$ cat config.mk
export PLATFORM = asap7
export DESIGN_NAME = plaintext_entry_buffer_flat
export DESIGN_NICKNAME = d
export VERILOG_FILES = /design/src/rtl/lcd_lea_pkg.sv /design/src/rtl/plaintext_entry_buffer_if.sv /design/src/rtl/plaintext_entry_buffer_key_code_to_ascii.sv /design/src/rtl/plaintext_entry_buffer.sv /design/src/flat_wrapper.sv
export SDC_FILE = /design/constraint.sdc
export NUM_CORES = 1
export LEC_CHECK = 0
export BUFFER_PORTS_ARGS = -buffer_cell BUFx3_ASAP7_75t_R
export CAP_MARGIN = 10
export CORE_ASPECT_RATIO = 0.6
export CORE_MARGIN = 1
export CORE_UTILIZATION = 56
export CORNER = BC
export DETAILED_ROUTE_END_ITERATION = 16
export HOLD_SLACK_MARGIN = 3.0
export PLACE_DENSITY = 0.85
export SLEW_MARGIN = 20
export SYNTH_ARGS = -nofsm -noshare
export SYNTH_HDL_FRONTEND = slang
export SYNTH_SLANG_ARGS = --single-unit
$ cat constraint.sdc
# times in ps, capacitances in fF
create_clock -name CLK -period 994 [get_ports CLK]
set_input_delay 149.1 -clock CLK [delete_from_list [all_inputs] [get_ports CLK]]
set_output_delay 149.1 -clock CLK [all_outputs]
set_load 0.5 [all_outputs]
$ cat src/rtl/lcd_lea_pkg.sv
//==============================================================================
// Module      : lcd_lea_pkg
// Description : Shared key codes, ASCII constants, states and byte-order helper
//               for the LCD / LEA plaintext path.
// Revision    : 1.0  initial release
//==============================================================================
`default_nettype none

package lcd_lea_pkg;

  localparam int          NCHAR    = 16;
  localparam logic [7:0]  PAD_CHAR = 8'h20;
  localparam logic [NCHAR*8-1:0] PAD_LINE = {NCHAR{PAD_CHAR}};

  localparam logic [5:0] KEY_LETTER_LAST = 6'd25;
  localparam logic [5:0] KEY_DIGIT_FIRST = 6'd26;
  localparam logic [5:0] KEY_DIGIT_LAST  = 6'd35;
  localparam logic [5:0] KEY_SPACE       = 6'd36;
  localparam logic [5:0] KEY_BS          = 6'd60;
  localparam logic [5:0] KEY_CLR         = 6'd61;
  localparam logic [5:0] KEY_ENT         = 6'd62;

  localparam logic [7:0] ASCII_A     = 8'h41;
  localparam logic [7:0] ASCII_0     = 8'h30;
  localparam logic [7:0] ASCII_SPACE = 8'h20;

  typedef enum logic [0:0] {
    EDIT = 1'b0,
    SEND = 1'b1
  } state_t;

  typedef struct packed {
    logic       isChar;
    logic       isBs;
    logic       isClr;
    logic       isEnt;
    logic [7:0] ascii;
  } keyDecode_t;

  // Character 0 is the leftmost and occupies the top byte of the line.
  function automatic int charLsb(input logic [3:0] idx);
    return (NCHAR - 1 - int'(idx)) * 8;
  endfunction

endpackage

`default_nettype wire

$ cat src/rtl/plaintext_entry_buffer_if.sv
//==============================================================================
// Module      : plaintext_entry_buffer_if
// Description : Keypad input, LCD text output and cipher handshake bundle.
// Revision    : 1.0  initial release
//==============================================================================
`default_nettype none

interface plaintext_entry_buffer_if;
  import lcd_lea_pkg::*;

  logic                 KEY_VALID;
  logic [5:0]           KEY_CODE;
  logic                 PT_READY;
  logic [NCHAR*8-1:0]   TEXT_ASCII;
  logic [4:0]           CURSOR;
  logic                 FULL;
  logic                 PT_VALID;
  logic [NCHAR*8-1:0]   PT_DATA;
  logic                 BUSY;

  modport master (
    output KEY_VALID, KEY_CODE, PT_READY,
    input  TEXT_ASCII, CURSOR, FULL, PT_VALID, PT_DATA, BUSY
  );

  modport slave (
    input  KEY_VALID, KEY_CODE, PT_READY,
    output TEXT_ASCII, CURSOR, FULL, PT_VALID, PT_DATA, BUSY
  );

endinterface

`default_nettype wire

$ cat src/rtl/plaintext_entry_buffer_key_code_to_ascii.sv
//==============================================================================
// Module      : key_code_to_ascii
// Description : Combinational map from 6-bit keypad code to character/command.
// Revision    : 1.0  initial release
//==============================================================================
`default_nettype none

module key_code_to_ascii
  import lcd_lea_pkg::*;
(
  input  logic [5:0]  i_code,
  output keyDecode_t  o_dec
);

  always_comb begin
    o_dec = '0;
    if (i_code <= KEY_LETTER_LAST) begin
      o_dec.isChar = 1'b1;
      o_dec.ascii  = ASCII_A + {2'b00, i_code};
    end else if (i_code <= KEY_DIGIT_LAST) begin
      o_dec.isChar = 1'b1;
      o_dec.ascii  = ASCII_0 + {2'b00, 6'(i_code - KEY_DIGIT_FIRST)};
    end else begin
      case (i_code)
        KEY_SPACE: begin
          o_dec.isChar = 1'b1;
          o_dec.ascii  = ASCII_SPACE;
        end
        KEY_BS:  o_dec.isBs  = 1'b1;
        KEY_CLR: o_dec.isClr = 1'b1;
        KEY_ENT: o_dec.isEnt = 1'b1;
        default: o_dec = '0;
      endcase
    end
  end

endmodule

`default_nettype wire

$ cat src/rtl/plaintext_entry_buffer.sv
//==============================================================================
// Module      : plaintext_entry_buffer
// Description : Assembles a 16-character keypad line and hands it to LEA on ENTER.
// Revision    : 1.0  initial release
//==============================================================================
`default_nettype none

module plaintext_entry_buffer
  import lcd_lea_pkg::*;
(
  input  logic                      CLK,
  input  logic                      RESETN,
  plaintext_entry_buffer_if.slave   bus
);

  logic [NCHAR*8-1:0] r_text;
  logic [4:0]         r_cursor;
  logic               r_ptValid;
  logic [NCHAR*8-1:0] r_ptData;
  logic               r_keyPrev;
  state_t             r_state;

  keyDecode_t         w_dec;
  logic               w_keyEdge;
  logic [3:0]         w_prevIdx;
  logic               w_full;

  key_code_to_ascii u_decode (
    .i_code (bus.KEY_CODE),
    .o_dec  (w_dec)
  );

  assign w_keyEdge = bus.KEY_VALID & ~r_keyPrev;
  assign w_prevIdx = 4'(r_cursor - 5'd1);
  assign w_full    = (r_cursor == 5'(NCHAR));

  // Reset polarity is high despite the RESETN name; kept for codebase compatibility.
  always_ff @(posedge CLK or posedge RESETN) begin
    if (RESETN) begin
      r_text    <= PAD_LINE;
      r_cursor  <= '0;
      r_ptValid <= 1'b0;
      r_ptData  <= '0;
      r_keyPrev <= 1'b0;
      r_state   <= EDIT;
    end else begin
      r_keyPrev <= bus.KEY_VALID;
      case (r_state)
        EDIT: begin
          if (w_keyEdge) begin
            if (w_dec.isChar) begin
              if (!w_full) begin
                r_text[charLsb(r_cursor[3:0]) +: 8] <= w_dec.ascii;
                r_cursor <= r_cursor + 5'd1;
              end
            end else if (w_dec.isBs) begin
              if (r_cursor != '0) begin
                r_text[charLsb(w_prevIdx) +: 8] <= PAD_CHAR;
                r_cursor <= r_cursor - 5'd1;
              end
            end else if (w_dec.isClr) begin
              r_text   <= PAD_LINE;
              r_cursor <= '0;
            end else if (w_dec.isEnt) begin
              if (r_cursor != '0) begin
                r_ptData  <= r_text;
                r_ptValid <= 1'b1;
                r_state   <= SEND;
              end
            end
          end
        end
        SEND: begin
          // Keys pressed here, including one coinciding with PT_READY, are dropped.
          if (bus.PT_READY) begin
            r_ptValid <= 1'b0;
            r_text    <= PAD_LINE;
            r_cursor  <= '0;
            r_state   <= EDIT;
          end
        end
        default: r_state <= EDIT;
      endcase
    end
  end

  assign bus.TEXT_ASCII = r_text;
  assign bus.CURSOR     = r_cursor;
  assign bus.FULL       = w_full;
  assign bus.PT_VALID   = r_ptValid;
  assign bus.PT_DATA    = r_ptData;
  assign bus.BUSY       = (r_state == SEND);

endmodule

`default_nettype wire

$ cat src/flat_wrapper.sv
// flat-port wrapper written by rule: the top's interface ports become plain ports
module plaintext_entry_buffer_flat import lcd_lea_pkg::*;
  (CLK, RESETN, bus_KEY_VALID, bus_KEY_CODE, bus_PT_READY, bus_TEXT_ASCII, bus_CURSOR, bus_FULL, bus_PT_VALID, bus_PT_DATA, bus_BUSY);
  plaintext_entry_buffer_if bus_i ();
  input  logic CLK;
  input  logic RESETN;
  input wire logic [$bits(bus_i.KEY_VALID)-1:0] bus_KEY_VALID;
  input wire logic [$bits(bus_i.KEY_CODE)-1:0] bus_KEY_CODE;
  input wire logic [$bits(bus_i.PT_READY)-1:0] bus_PT_READY;
  output wire logic [$bits(bus_i.TEXT_ASCII)-1:0] bus_TEXT_ASCII;
  output wire logic [$bits(bus_i.CURSOR)-1:0] bus_CURSOR;
  output wire logic [$bits(bus_i.FULL)-1:0] bus_FULL;
  output wire logic [$bits(bus_i.PT_VALID)-1:0] bus_PT_VALID;
  output wire logic [$bits(bus_i.PT_DATA)-1:0] bus_PT_DATA;
  output wire logic [$bits(bus_i.BUSY)-1:0] bus_BUSY;
  assign bus_i.KEY_VALID = bus_KEY_VALID;
  assign bus_i.KEY_CODE = bus_KEY_CODE;
  assign bus_i.PT_READY = bus_PT_READY;
  assign bus_TEXT_ASCII = bus_i.TEXT_ASCII;
  assign bus_CURSOR = bus_i.CURSOR;
  assign bus_FULL = bus_i.FULL;
  assign bus_PT_VALID = bus_i.PT_VALID;
  assign bus_PT_DATA = bus_i.PT_DATA;
  assign bus_BUSY = bus_i.BUSY;
  plaintext_entry_buffer u_core (.CLK(CLK), .RESETN(RESETN), .bus(bus_i));
endmodule
==> impl_metrics.yaml, run 1 <==
sta:
  slew_headroom_pct: -7.32
  slew_viol_final: 43
  fin_crit_ps: 454
  hold_viol_final: 0
  fmax_mhz: 2200
  fin_crit_sh_pct: 45.7
  finalSetupViolCount: 0
  fin_setup_tns_ps: 0
  skew_ps: 6.16
  tightest_slew_ps: 343
  rsz0062_at_grt: "false"
final_layout:
  register_area_um2: 87.9
  layout-drive-gt1-share_pct: 28.2
  multi_input_area_um2: 62.2
  syn_to_final_growth_pct: 20.5
  fillers: 1542
  nets: 1639
  diodes: 0
routing:
  vias: 12526
  drt-m2-wl_um: 1350
  wl_m3_um: 1790
  firstDrtPassIters: 4
  drtIter0Drc: 424
  wl_um: 3900
  wl_per_cell_um: 2.25
  vias_per_cell: 7.22
  wl_m4_um: 594
  ant_nets: 0
  route.detailed.drc: 0
run_status:
  status: "complete, but fails checks"
  violations: "max-slew violations"
synth:
  synth.avg_cell_area_um2: 0.140
  ys_seq_area_share_pct: 52.2
  syn-instance-count: 1203
  syn_area_um2: 169
  ys_ff_latch: 232
  ys_async_sr_fraction_pct: 100
  yosysWarnings: 1
  synth_flop_cell: "DFFASRHQNx1"
  netlist-cell-type-count: 38
global_route:
  grt_pass1_wl_um: 6030
  grt_pass1_vias: 11150
  grt_max_degree: 116
  grt_usage_pct: 12.2
  overflow: 0
worst_setup_path:
  crit_fanout: 102
  arrival_ps: 500
  cp.required_ps: 1040
  start_kind: "input pin"
  critPathCaptureType: "register"
  path_class: "in -> reg"
placement:
  port_buffers: 241
  place_congestion: 0.591
  hpwl_um: 2830
floorplanning:
  fp.dieW_um: 24.4
  pin_count: 274
  core_um2: 296
  dieArea_um2: 377
  rows: 49
  initial_core_util_pct: 57.0
  fp.dieH_um: 15.4
clock_tree:
  path_clk_slew_ps: 17
  htree_levels: 1
  clk_path_buf_depth: 3
  cts_buffers: 13
  clk_latency_ps: 63
  cts.sinks: 232
  ctsHoldBuffers: 0
  root_buffer: "BUFx8"
  cts_setup_buffers: 0
  cts_tree: "done"
  cts_resized: 0
power:
  power_leakage_nw: 116
  p_per_area_nw_per_um2: 4650
  p_total_uw: 944
  ir_drop_mv: 1.50
job:
  maxCapViolations: 0
min_path:
  worstHoldPathType: "reg -> reg"
cells in the mapped netlist, types with 2 or more instances:
cell | instances | area [um2]
INVx1 | 250 | 10.9
DFFASRHQNx1 | 232 | 87.9
OA21x2 | 145 | 14.8
NAND2x1 | 126 | 11.0
BUFx2 | 86 | 6.27
OAI21x1 | 60 | 7.00
AO21x1 | 50 | 4.37
OR3x1 | 50 | 4.37
AND3x1 | 37 | 3.24
OR4x1 | 35 | 3.57
AO32x1 | 17 | 1.98
NOR2x1 | 16 | 1.40
AND4x1 | 13 | 1.33
OR2x2 | 12 | 1.05
AND2x2 | 11 | 0.962
OA211x2 | 11 | 1.28
NOR3x1 | 9 | 1.44
BUFx3 | 7 | 0.612
AOI21x1 | 5 | 0.583
BUFx6f | 4 | 0.583
XNOR2x2 | 4 | 0.642
NAND3x1 | 3 | 0.481
AND5x1 | 2 | 0.233
AO221x1 | 2 | 0.292
OA22x2 | 2 | 0.292
OR5x1 | 2 | 0.233
worst max-delay path, stage by stage:
cell and delay (ps):
BUFx3 20, AND4x1 32, AND3x1 29, NAND3x2 44, BUFx6f 40, NAND2x1 42
OA21x2 21
report_power, final:
group / internal (mW) / switching (mW)
logic: 0.148 / 0.136
registers: 0.355 / 0.0410
clock network: 0.140 / 0.124
total: 0.642 / 0.301
logic make-up after synthesis:
kind of cell	Yosys count	synth area share [%]
AO/OA/AOI/OAI	300	18.9
XOR/XNOR	4	0.380
buffers and inverters	348	11.0
flip-flops	232	52.2
other	2	0.0519
AND/OR/NAND/NOR	317	17.6
per-layer routing:
layer / part of all wire (%) / vias to the layer above / GRT usage (%)
M1: - / 4420 / -
M2: 35 / 6742 / 31.3
M3: 46 / 1151 / 23.1
M4: 15 / 211 / 3.62
M5: 4.1 / 2 / 2.63
M6: 0.13 / 0 / 0
M7: 0 / - / 0
worst paths after layout:
path | from | to | slack [ps] | cells after the start
setup / recovery | bus_KEY_CODE[5] | u_core.bus.PT_DATA[102]$_DFFE_PP0P_ | 540 | 7
hold / removal | u_core.bus.TEXT_ASCII[104]$_DFFE_PP0P_ | u_core.bus.TEXT_ASCII[104]$_DFFE_PP0P_ | 38 | 1
min in group asynchronous | RESETN | u_core.bus.PT_DATA[116]$_DFFE_PP0P_ | 110 | 2
setup reg to reg | u_core.bus.CURSOR[0]$_DFFE_PP0P_ | u_core.bus.PT_DATA[106]$_DFFE_PP0P_ | 550 | 5
hold reg to reg | u_core.bus.TEXT_ASCII[104]$_DFFE_PP0P_ | u_core.bus.TEXT_ASCII[104]$_DFFE_PP0P_ | 38 | 1
max in group asynchronous | RESETN | u_core.bus.TEXT_ASCII[93]$_DFFE_PP1P_ | 689 | 4
sequential cells by signal, indices dropped and copies added, names as in the netlist:
register,flops
u_core.bus.PT_DATA,112
u_core.bus.TEXT_ASCII,112
u_core.bus.CURSOR,5
u_core.bus.BUSY,1
u_core.bus.PT_VALID,1
u_core.r_keyPrev,1
placed cells by master, fill, tap and decap left out, types with 3 or more instances in the layout:
cell,n
AND2x2,11
AND3x1,37
AND4x1,13
AO21x1,50
AO32x1,17
AOI21x1,5
BUFx16f,11
BUFx3,242
BUFx6f,3
BUFx8,7
DFFASRHQNx1,232
INVx1,249
NAND2x1,126
NOR2x1,16
NOR3x1,9
OA211x2,11
OA21x2,145
OAI21x1,60
OR2x2,12
OR3x1,50
OR4x1,35
TIEHIx1,232
TIELOx1,32
XNOR2x2,4
through the flow:
step	util [%]	setup slack, ps	hold slack (ps)	cells	area [um2]
detailed placement	66.7	525	38.2	1711	197
finish	68.7	540	38.0	1734	203
floorplan	-	228	36.9	1465	180
CTS	68.6	573	38.3	1733	203
global placement	66.7	532	37.8	1710	197
global route	68.7	552	38.6	1734	203
layout make-up:
class / count / area share, %
clock buffers: 19 / 2.41
clock inverters: 3 / 0.280
inverters: 250 / 5.40
multi-input cells: 621 / 30.6
flip-flops and latches: 232 / 43.3
well taps: 98 / 1.41
tie cells: 264 / 5.68
repair buffers: 247 / 10.9
Note: power is estimated with default switching activity, not from simulation.
==> inputs of run 2 (changes only) <==
--- a/config.mk
+++ b/config.mk
@@ -5,11 +5,12 @@
 export SDC_FILE = /design/constraint.sdc
 export NUM_CORES = 1
 export LEC_CHECK = 0
+export ABC_AREA = 1
 export BUFFER_PORTS_ARGS = -buffer_cell BUFx3_ASAP7_75t_R
 export CAP_MARGIN = 10
 export CORE_ASPECT_RATIO = 0.6
 export CORE_MARGIN = 1
-export CORE_UTILIZATION = 56
+export CORE_UTILIZATION = 57
 export CORNER = BC
 export DETAILED_ROUTE_END_ITERATION = 16
 export HOLD_SLACK_MARGIN = 3.0
==> constraint.sdc (replaced) <==
# times in ps, capacitances in fF
create_clock -name CLK -period 460 [get_ports CLK]
set_input_delay 69 -clock CLK [delete_from_list [all_inputs] [get_ports CLK]]
set_output_delay 69 -clock CLK [all_outputs]
set_load 0.5 [all_outputs]
==> run 2 against run 1 <==
Against the previous run:
- clock power rose by 100%
- sequential share of layout area shrank 5.7 points
- critical endpoint is now u_core.bus.PT_DATA[53]$_DFFE_PP0P_
- global-route usage down 0.93 points
- clock-buffer cell count decreased by 3
- hold slack got worse by 32 ps
- clock skew increased by 1.4 ps
- sequential power rose by 76%
- die area is 15% higher
- area after synthesis rose by 19%
- setup slack lost 450 ps
- utilization fell by 0.92 points
- routed wire length rose by 4.3%
- the flow still finishes with violations (max-slew violations)
- largest power group unchanged
==> impl_metrics.yaml, run 2 <==
sta:
  tightest_slew_ps: 384
  rsz0062_at_grt: "false"
  fin_crit_ps: 370
  slew_headroom_pct: -20.1
  fin_crit_sh_pct: 80.4
  hold_viol_final: 0
  finalSetupViolCount: 0
  fin_setup_tns_ps: 0
  slew_viol_final: 40
  fmax_mhz: 2700
  skew_ps: 7.61
floorplanning:
  pin_count: 274
  fp.dieW_um: 26.2
  fp.dieH_um: 16.5
  dieArea_um2: 432
  core_um2: 345
  rows: 53
  initial_core_util_pct: 57.9
synth:
  synthTopCellsByArea: "DFFASRHQNx1 44%, OAI21x1 14%, NAND2x1 11%, NAND3x1 9.1%, INVx1 5.4%"
  synth_flop_cell: "DFFASRHQNx1"
  netlist-cell-type-count: 29
  yosysMostFrequentCell: "NAND2x1"
  yosysWarnings: 1
  synth_common_cells: "257 x NAND2x1, 245 x INVx1, 238 x OAI21x1, 232 x DFFASRHQNx1, 114 x NAND3x1"
  syn-instance-count: 1416
  synth_top_cell_by_area: "DFFASRHQNx1"
  synthDominantCellAreaShare_pct: 44.0
  synth.avg_cell_area_um2: 0.141
  ys_seq_area_share_pct: 44.0
  syn_area_um2: 200
  ys_async_sr_fraction_pct: 100
  ys_ff_latch: 232
routing:
  vias_per_cell: 6.81
  firstDrtPassIters: 5
  drtIter0Drc: 349
  wl_per_cell_um: 2.07
  ant_nets: 0
  wl_um: 4070
  vias: 13380
  route.detailed.drc: 0
worst_setup_path:
  path_class: "reg -> reg"
  start_kind: "register"
  arrival_ps: 417
  crit_fanout: 74
  cp.required_ps: 507
  critPathCaptureType: "register"
global_route:
  grt_pass1_vias: 12129
  grt_usage_pct: 11.3
  grt_max_degree: 85
  grt_pass1_wl_um: 6390
  overflow: 0
clock_tree:
  htree_levels: 1
  clk_latency_ps: 63
  root_buffer: "BUFx8"
  ctsHoldBuffers: 0
  cts.sinks: 232
  cts_setup_buffers: 0
  cts_resized: 0
  cts_buffers: 13
  path_clk_slew_ps: 17
  clk_path_buf_depth: 3
  cts_tree: "done"
power:
  p_total_mw: 1.70
  p_per_area_nw_per_um2: 7260
  power_leakage_nw: 137
  ir_drop_mv: 3.58
final_layout:
  nets: 1864
  syn_to_final_growth_pct: 17.1
  layout_commonest_cell: "NAND2x1"
  diodes: 0
  layout-drive-gt1-share_pct: 18.9
  layout_common_cells: "256 x NAND2x1, 254 x BUFx3, 244 x INVx1, 238 x OAI21x1"
  final_cells: 1965
job:
  maxCapViolations: 0
placement:
  place_congestion: 0.594
  port_buffers: 241
  hpwl_um: 3040
  post-place-cells: 1945
run_status:
  violations: "max-slew violations"
  status: "complete, but fails checks"
min_path:
  worstHoldPathType: "in -> reg"
==> run 2: changes by cell type after synthesis, sizes merged, moves of 35 or more <==
cell	before	now
AO21	51	6
OR4	35	0
OA21	145	3
OAI21	60	238
NAND3	3	116
NAND2	126	264
OR3	50	0
NOR2	16	127
==> run 2: final cells by class <==
| cell class | count | area (um2) |
|---|---|---|
| Sequential cell | 232 | 87.9 |
| Fill cell | 1719 | 111 |
| Inverter | 267 | 12.2 |
| Timing Repair Buffer | 265 | 23.9 |
| Tap cell | 106 | 3.09 |
| Tie cell | 264 | 11.5 |
| Clock buffer | 16 | 4.27 |
| Clock inverter | 4 | 0.642 |
| Multi-Input combinational cell | 811 | 90.4 |
==> run 2: metrics by stage <==
stage | cell area (um2) | hold slack [ps] | setup slack, ps | utilization, %
after floorplan | 211 | 36.9 | 78.8 | -
after global placement | 229 | 37.8 | 148 | 66.3
after detailed placement | 229 | 38.1 | 138 | 66.3
after CTS | 234 | 5.79 | 137 | 67.8
after global routing | 234 | 4.09 | 137 | 67.8
final | 234 | 6.02 | 90.1 | 67.8
==> run 2: logic make-up (layout without fill, tap and decap cells) <==
kind of cell    count (synthesis)  in the layout  synth area share (%)
xor+xnor                        7              7                 0.562
simple gates                  516            516                  27.8
buf+inv                       371            552                  10.9
flops                         232            232                  44.0
other cells                     2            264                0.0438
compound gates                288            288                  16.8
==> run 2: final timing paths <==
| check | to | depth (start not counted) | slack [ps] | startpoint |
|---|---|---|---|---|
| setup / recovery | u_core.bus.PT_DATA[53]$_DFFE_PP0P_ | 7 | 90 | u_core.bus.CURSOR[2]$_DFFE_PP0P_ |
| hold / removal | u_core.r_keyPrev$_DFF_PP0_ | 1 | 6 | bus_KEY_VALID |
| setup reg to reg | u_core.bus.PT_DATA[53]$_DFFE_PP0P_ | 7 | 90 | u_core.bus.CURSOR[2]$_DFFE_PP0P_ |
| hold reg to reg | u_core.bus.PT_DATA[88]$_DFFE_PP0P_ | 1 | 38 | u_core.bus.PT_DATA[88]$_DFFE_PP0P_ |
| max in group asynchronous | u_core.bus.TEXT_ASCII[69]$_DFFE_PP1P_ | 3 | 290 | RESETN |
| min in group asynchronous | u_core.bus.TEXT_ASCII[114]$_DFFE_PP0P_ | 2 | 15 | RESETN |
==> run 2: report_power, final <==
group / total (mW) / internal [mW] / switching [mW]
combinational: 0.466 / 0.161 / 0.305
sequential: 0.696 / 0.658 / 0.0376
clock: 0.537 / 0.268 / 0.269
total: 1.70 / 1.09 / 0.611
==> run 2: worst max-delay path, stage by stage (launching register included) <==
cell	delay, ps
DFFASRHQNx1	66
NAND2x2	17
NOR2x2	24
INVx2	10
OA21x2	19
AND3x4	32
NAND2x1	53
OAI21x1	14
==> run 2: routing by layer <==
metal / global-route usage, % / vias up / wire length, um
M1: - / 4903 / -
M2: 28.8 / 7365 / 1510
M3: 21.6 / 923 / 1870
M4: 2.68 / 187 / 481
M5: 2.80 / 2 / 202
M6: 0 / 0 / 0
M7: 0 / - / 0
==> inputs of run 3 (changes only) <==
==> constraint.sdc (replaced) <==
# times in ps, capacitances in fF
create_clock -name CLK -period 360 [get_ports CLK]
set_input_delay 54 -clock CLK [delete_from_list [all_inputs] [get_ports CLK]]
set_output_delay 54 -clock CLK [all_outputs]
set_load 0.5 [all_outputs]
==> run 3 against run 2 <==
Against the previous run:
- combinational power rose by 29%
- sequential share of layout area shrank 0.30 points
- the run now ends clean
- die area unchanged
- sequential cell count unchanged
- hold slack improved by 1.5 ps
- cell count rose by 0.81%
- via count is 0.81% higher
- critical endpoint is now u_core.bus.PT_DATA[68]$_DFFE_PP0P_
==> impl_metrics.yaml, run 3 (synthesis gave the netlist of run 2 again) <==
routing:
  ant_nets: 0
  wl_per_cell_um: 2.07
  vias: 13488
  drtIter0Drc: 274
  wl_m3_um: 1880
  wl_m4_um: 490
  drt-m2-wl_um: 1540
  vias_per_cell: 6.81
  wl_um: 4100
  route.detailed.drc: 0
  firstDrtPassIters: 4
final_layout:
  diodes: 0
  final_cells: 1981
  syn_to_final_growth_pct: 18.1
  layout-drive-gt1-share_pct: 19.6
  finalInstanceArea_um2: 236
  layout_common_cells: "263 x BUFx3, 256 x NAND2x1, 244 x INVx1, 238 x OAI21x1"
  layout_commonest_cell: "BUFx3"
  nets: 1878
sta:
  fmax_mhz: 3330
  tightest_slew_ps: 198
  rsz0062_at_grt: "false"
  timing.final.ws_setup_ps: 59.4
  slew_viol_final: 0
  fin_crit_sh_pct: 83.5
  skew_ps: 6.38
  hold_viol_final: 0
  fin_crit_ps: 301
  finalSetupViolCount: 0
  fin_setup_tns_ps: 0
  slew_headroom_pct: 38.1
floorplanning:
  dieArea_um2: 432
  fp.dieW_um: 26.2
  core_um2: 345
  pin_count: 274
  initial_core_util_pct: 57.9
  fp.dieH_um: 16.5
  rows: 53
job:
  maxCapViolations: 0
placement:
  post-place-cells: 1957
  hpwl_um: 3110
  place_congestion: 0.592
  placed_cell_area_um2: 230
  pre_cts_ws_ps: 70.4
  port_buffers: 241
clock_tree:
  ctsHoldBuffers: 2
  cts_tree: "done"
  htree_levels: 1
  cts_resized: 0
  cts_setup_buffers: 0
  root_buffer: "BUFx8"
  clk_latency_ps: 63
  cts.sinks: 232
  path_clk_slew_ps: 15
  cts_buffers: 13
  clk_path_buf_depth: 3
worst_setup_path:
  crit_fanout: 44
  worstPathCellList: "NAND2x2 -> NOR2x2 -> INVx2 -> OA21x2 -> AND3x4 -> BUFx6f -> NAND2x1 -> OAI21x1"
  cp_top_family: "simple AND/OR/NAND/NOR gates"
  crit_buf_inv: 2
  max_stage_delay_ps: 66
  arrival_ps: 345
  start_kind: "register"
  critPathCaptureType: "register"
  cp.required_ps: 405
  path_class: "reg -> reg"
  crit_slowest_cell: "DFFASRHQNx1"
global_route:
  grt_usage_pct: 11.5
  grt_max_degree: 80
  overflow: 0
  grt_pass1_vias: 12257
  grt_pass1_wl_um: 6460
min_path:
  worstHoldPathType: "in -> async"
power:
  power_leakage_nw: 139
  ir_drop_mv: 4.48
  p_per_area_nw_per_um2: 9440
run_status:
  status: "finished, final reports clean"
run 3: final timing paths:
| path | from | endpoint | slack, ps | cells after the start |
|---|---|---|---|---|
| worst max-delay path | u_core.bus.CURSOR[2]$_DFFE_PP0P_ | u_core.bus.PT_DATA[68]$_DFFE_PP0P_ | 59 | 8 |
| worst min-delay path | RESETN | u_core.bus.TEXT_ASCII[122]$_DFFE_PP0P_ | 8 | 2 |
| worst max register to register | u_core.bus.CURSOR[2]$_DFFE_PP0P_ | u_core.bus.PT_DATA[68]$_DFFE_PP0P_ | 59 | 8 |
| worst min register to register | u_core.bus.PT_DATA[108]$_DFFE_PP0P_ | u_core.bus.PT_DATA[108]$_DFFE_PP0P_ | 38 | 1 |
| max in group asynchronous | RESETN | u_core.bus.PT_DATA[69]$_DFFE_PP0P_ | 246 | 3 |
| min in group CLK | bus_PT_READY | u_core.bus.BUSY$_DFF_PP0_ | 12 | 3 |
run 3: per-layer routing:
metal / global-route usage, % / vias to the layer above / part of all wire, %
M7: 0 / - / 0
M1: - / 4934 / -
M6: 0 / 0 / 0
M4: 2.66 / 180 / 12
M2: 29.6 / 7452 / 37
M5: 2.73 / 2 / 4.7
M3: 21.7 / 920 / 46
run 3: metrics by stage:
step / hold slack [ps] / power, mW / util [%]
finish: 7.57 / 2.23 / 68.3
global route: 7.28 / 2.29 / 68.3
CTS: 9.37 / 2.24 / 68.3
detailed placement: 38.1 / 1.51 / 66.7
global placement: 37.9 / 1.50 / 66.7
floorplan: 36.9 / 1.35 / -
run 3: worst register-to-register path, stage by stage, from the launching register on:
cell	delay, ps
DFFASRHQNx1	66
NAND2x2	29
NOR2x2	25
INVx2	13
OA21x2	18
AND3x4	47
BUFx6f	57
NAND2x1	22
OAI21x1	8
run 3: cell type report:
cell class                      instances  area (um2)
Sequential cell                       232        87.9
Fill cell                            1715         109
Clock inverter                          3       0.539
Tie cell                              264        11.5
Tap cell                              106        3.09
Multi-Input combinational cell        811        90.4
Timing Repair Buffer                  279        25.2
Inverter                              267        12.2
Clock buffer                           19        4.96
run 3: report_power, final:
group / switching [mW] / internal (mW)
logic: 0.391 / 0.209
registers: 0.0479 / 0.841
clock network: 0.347 / 0.393
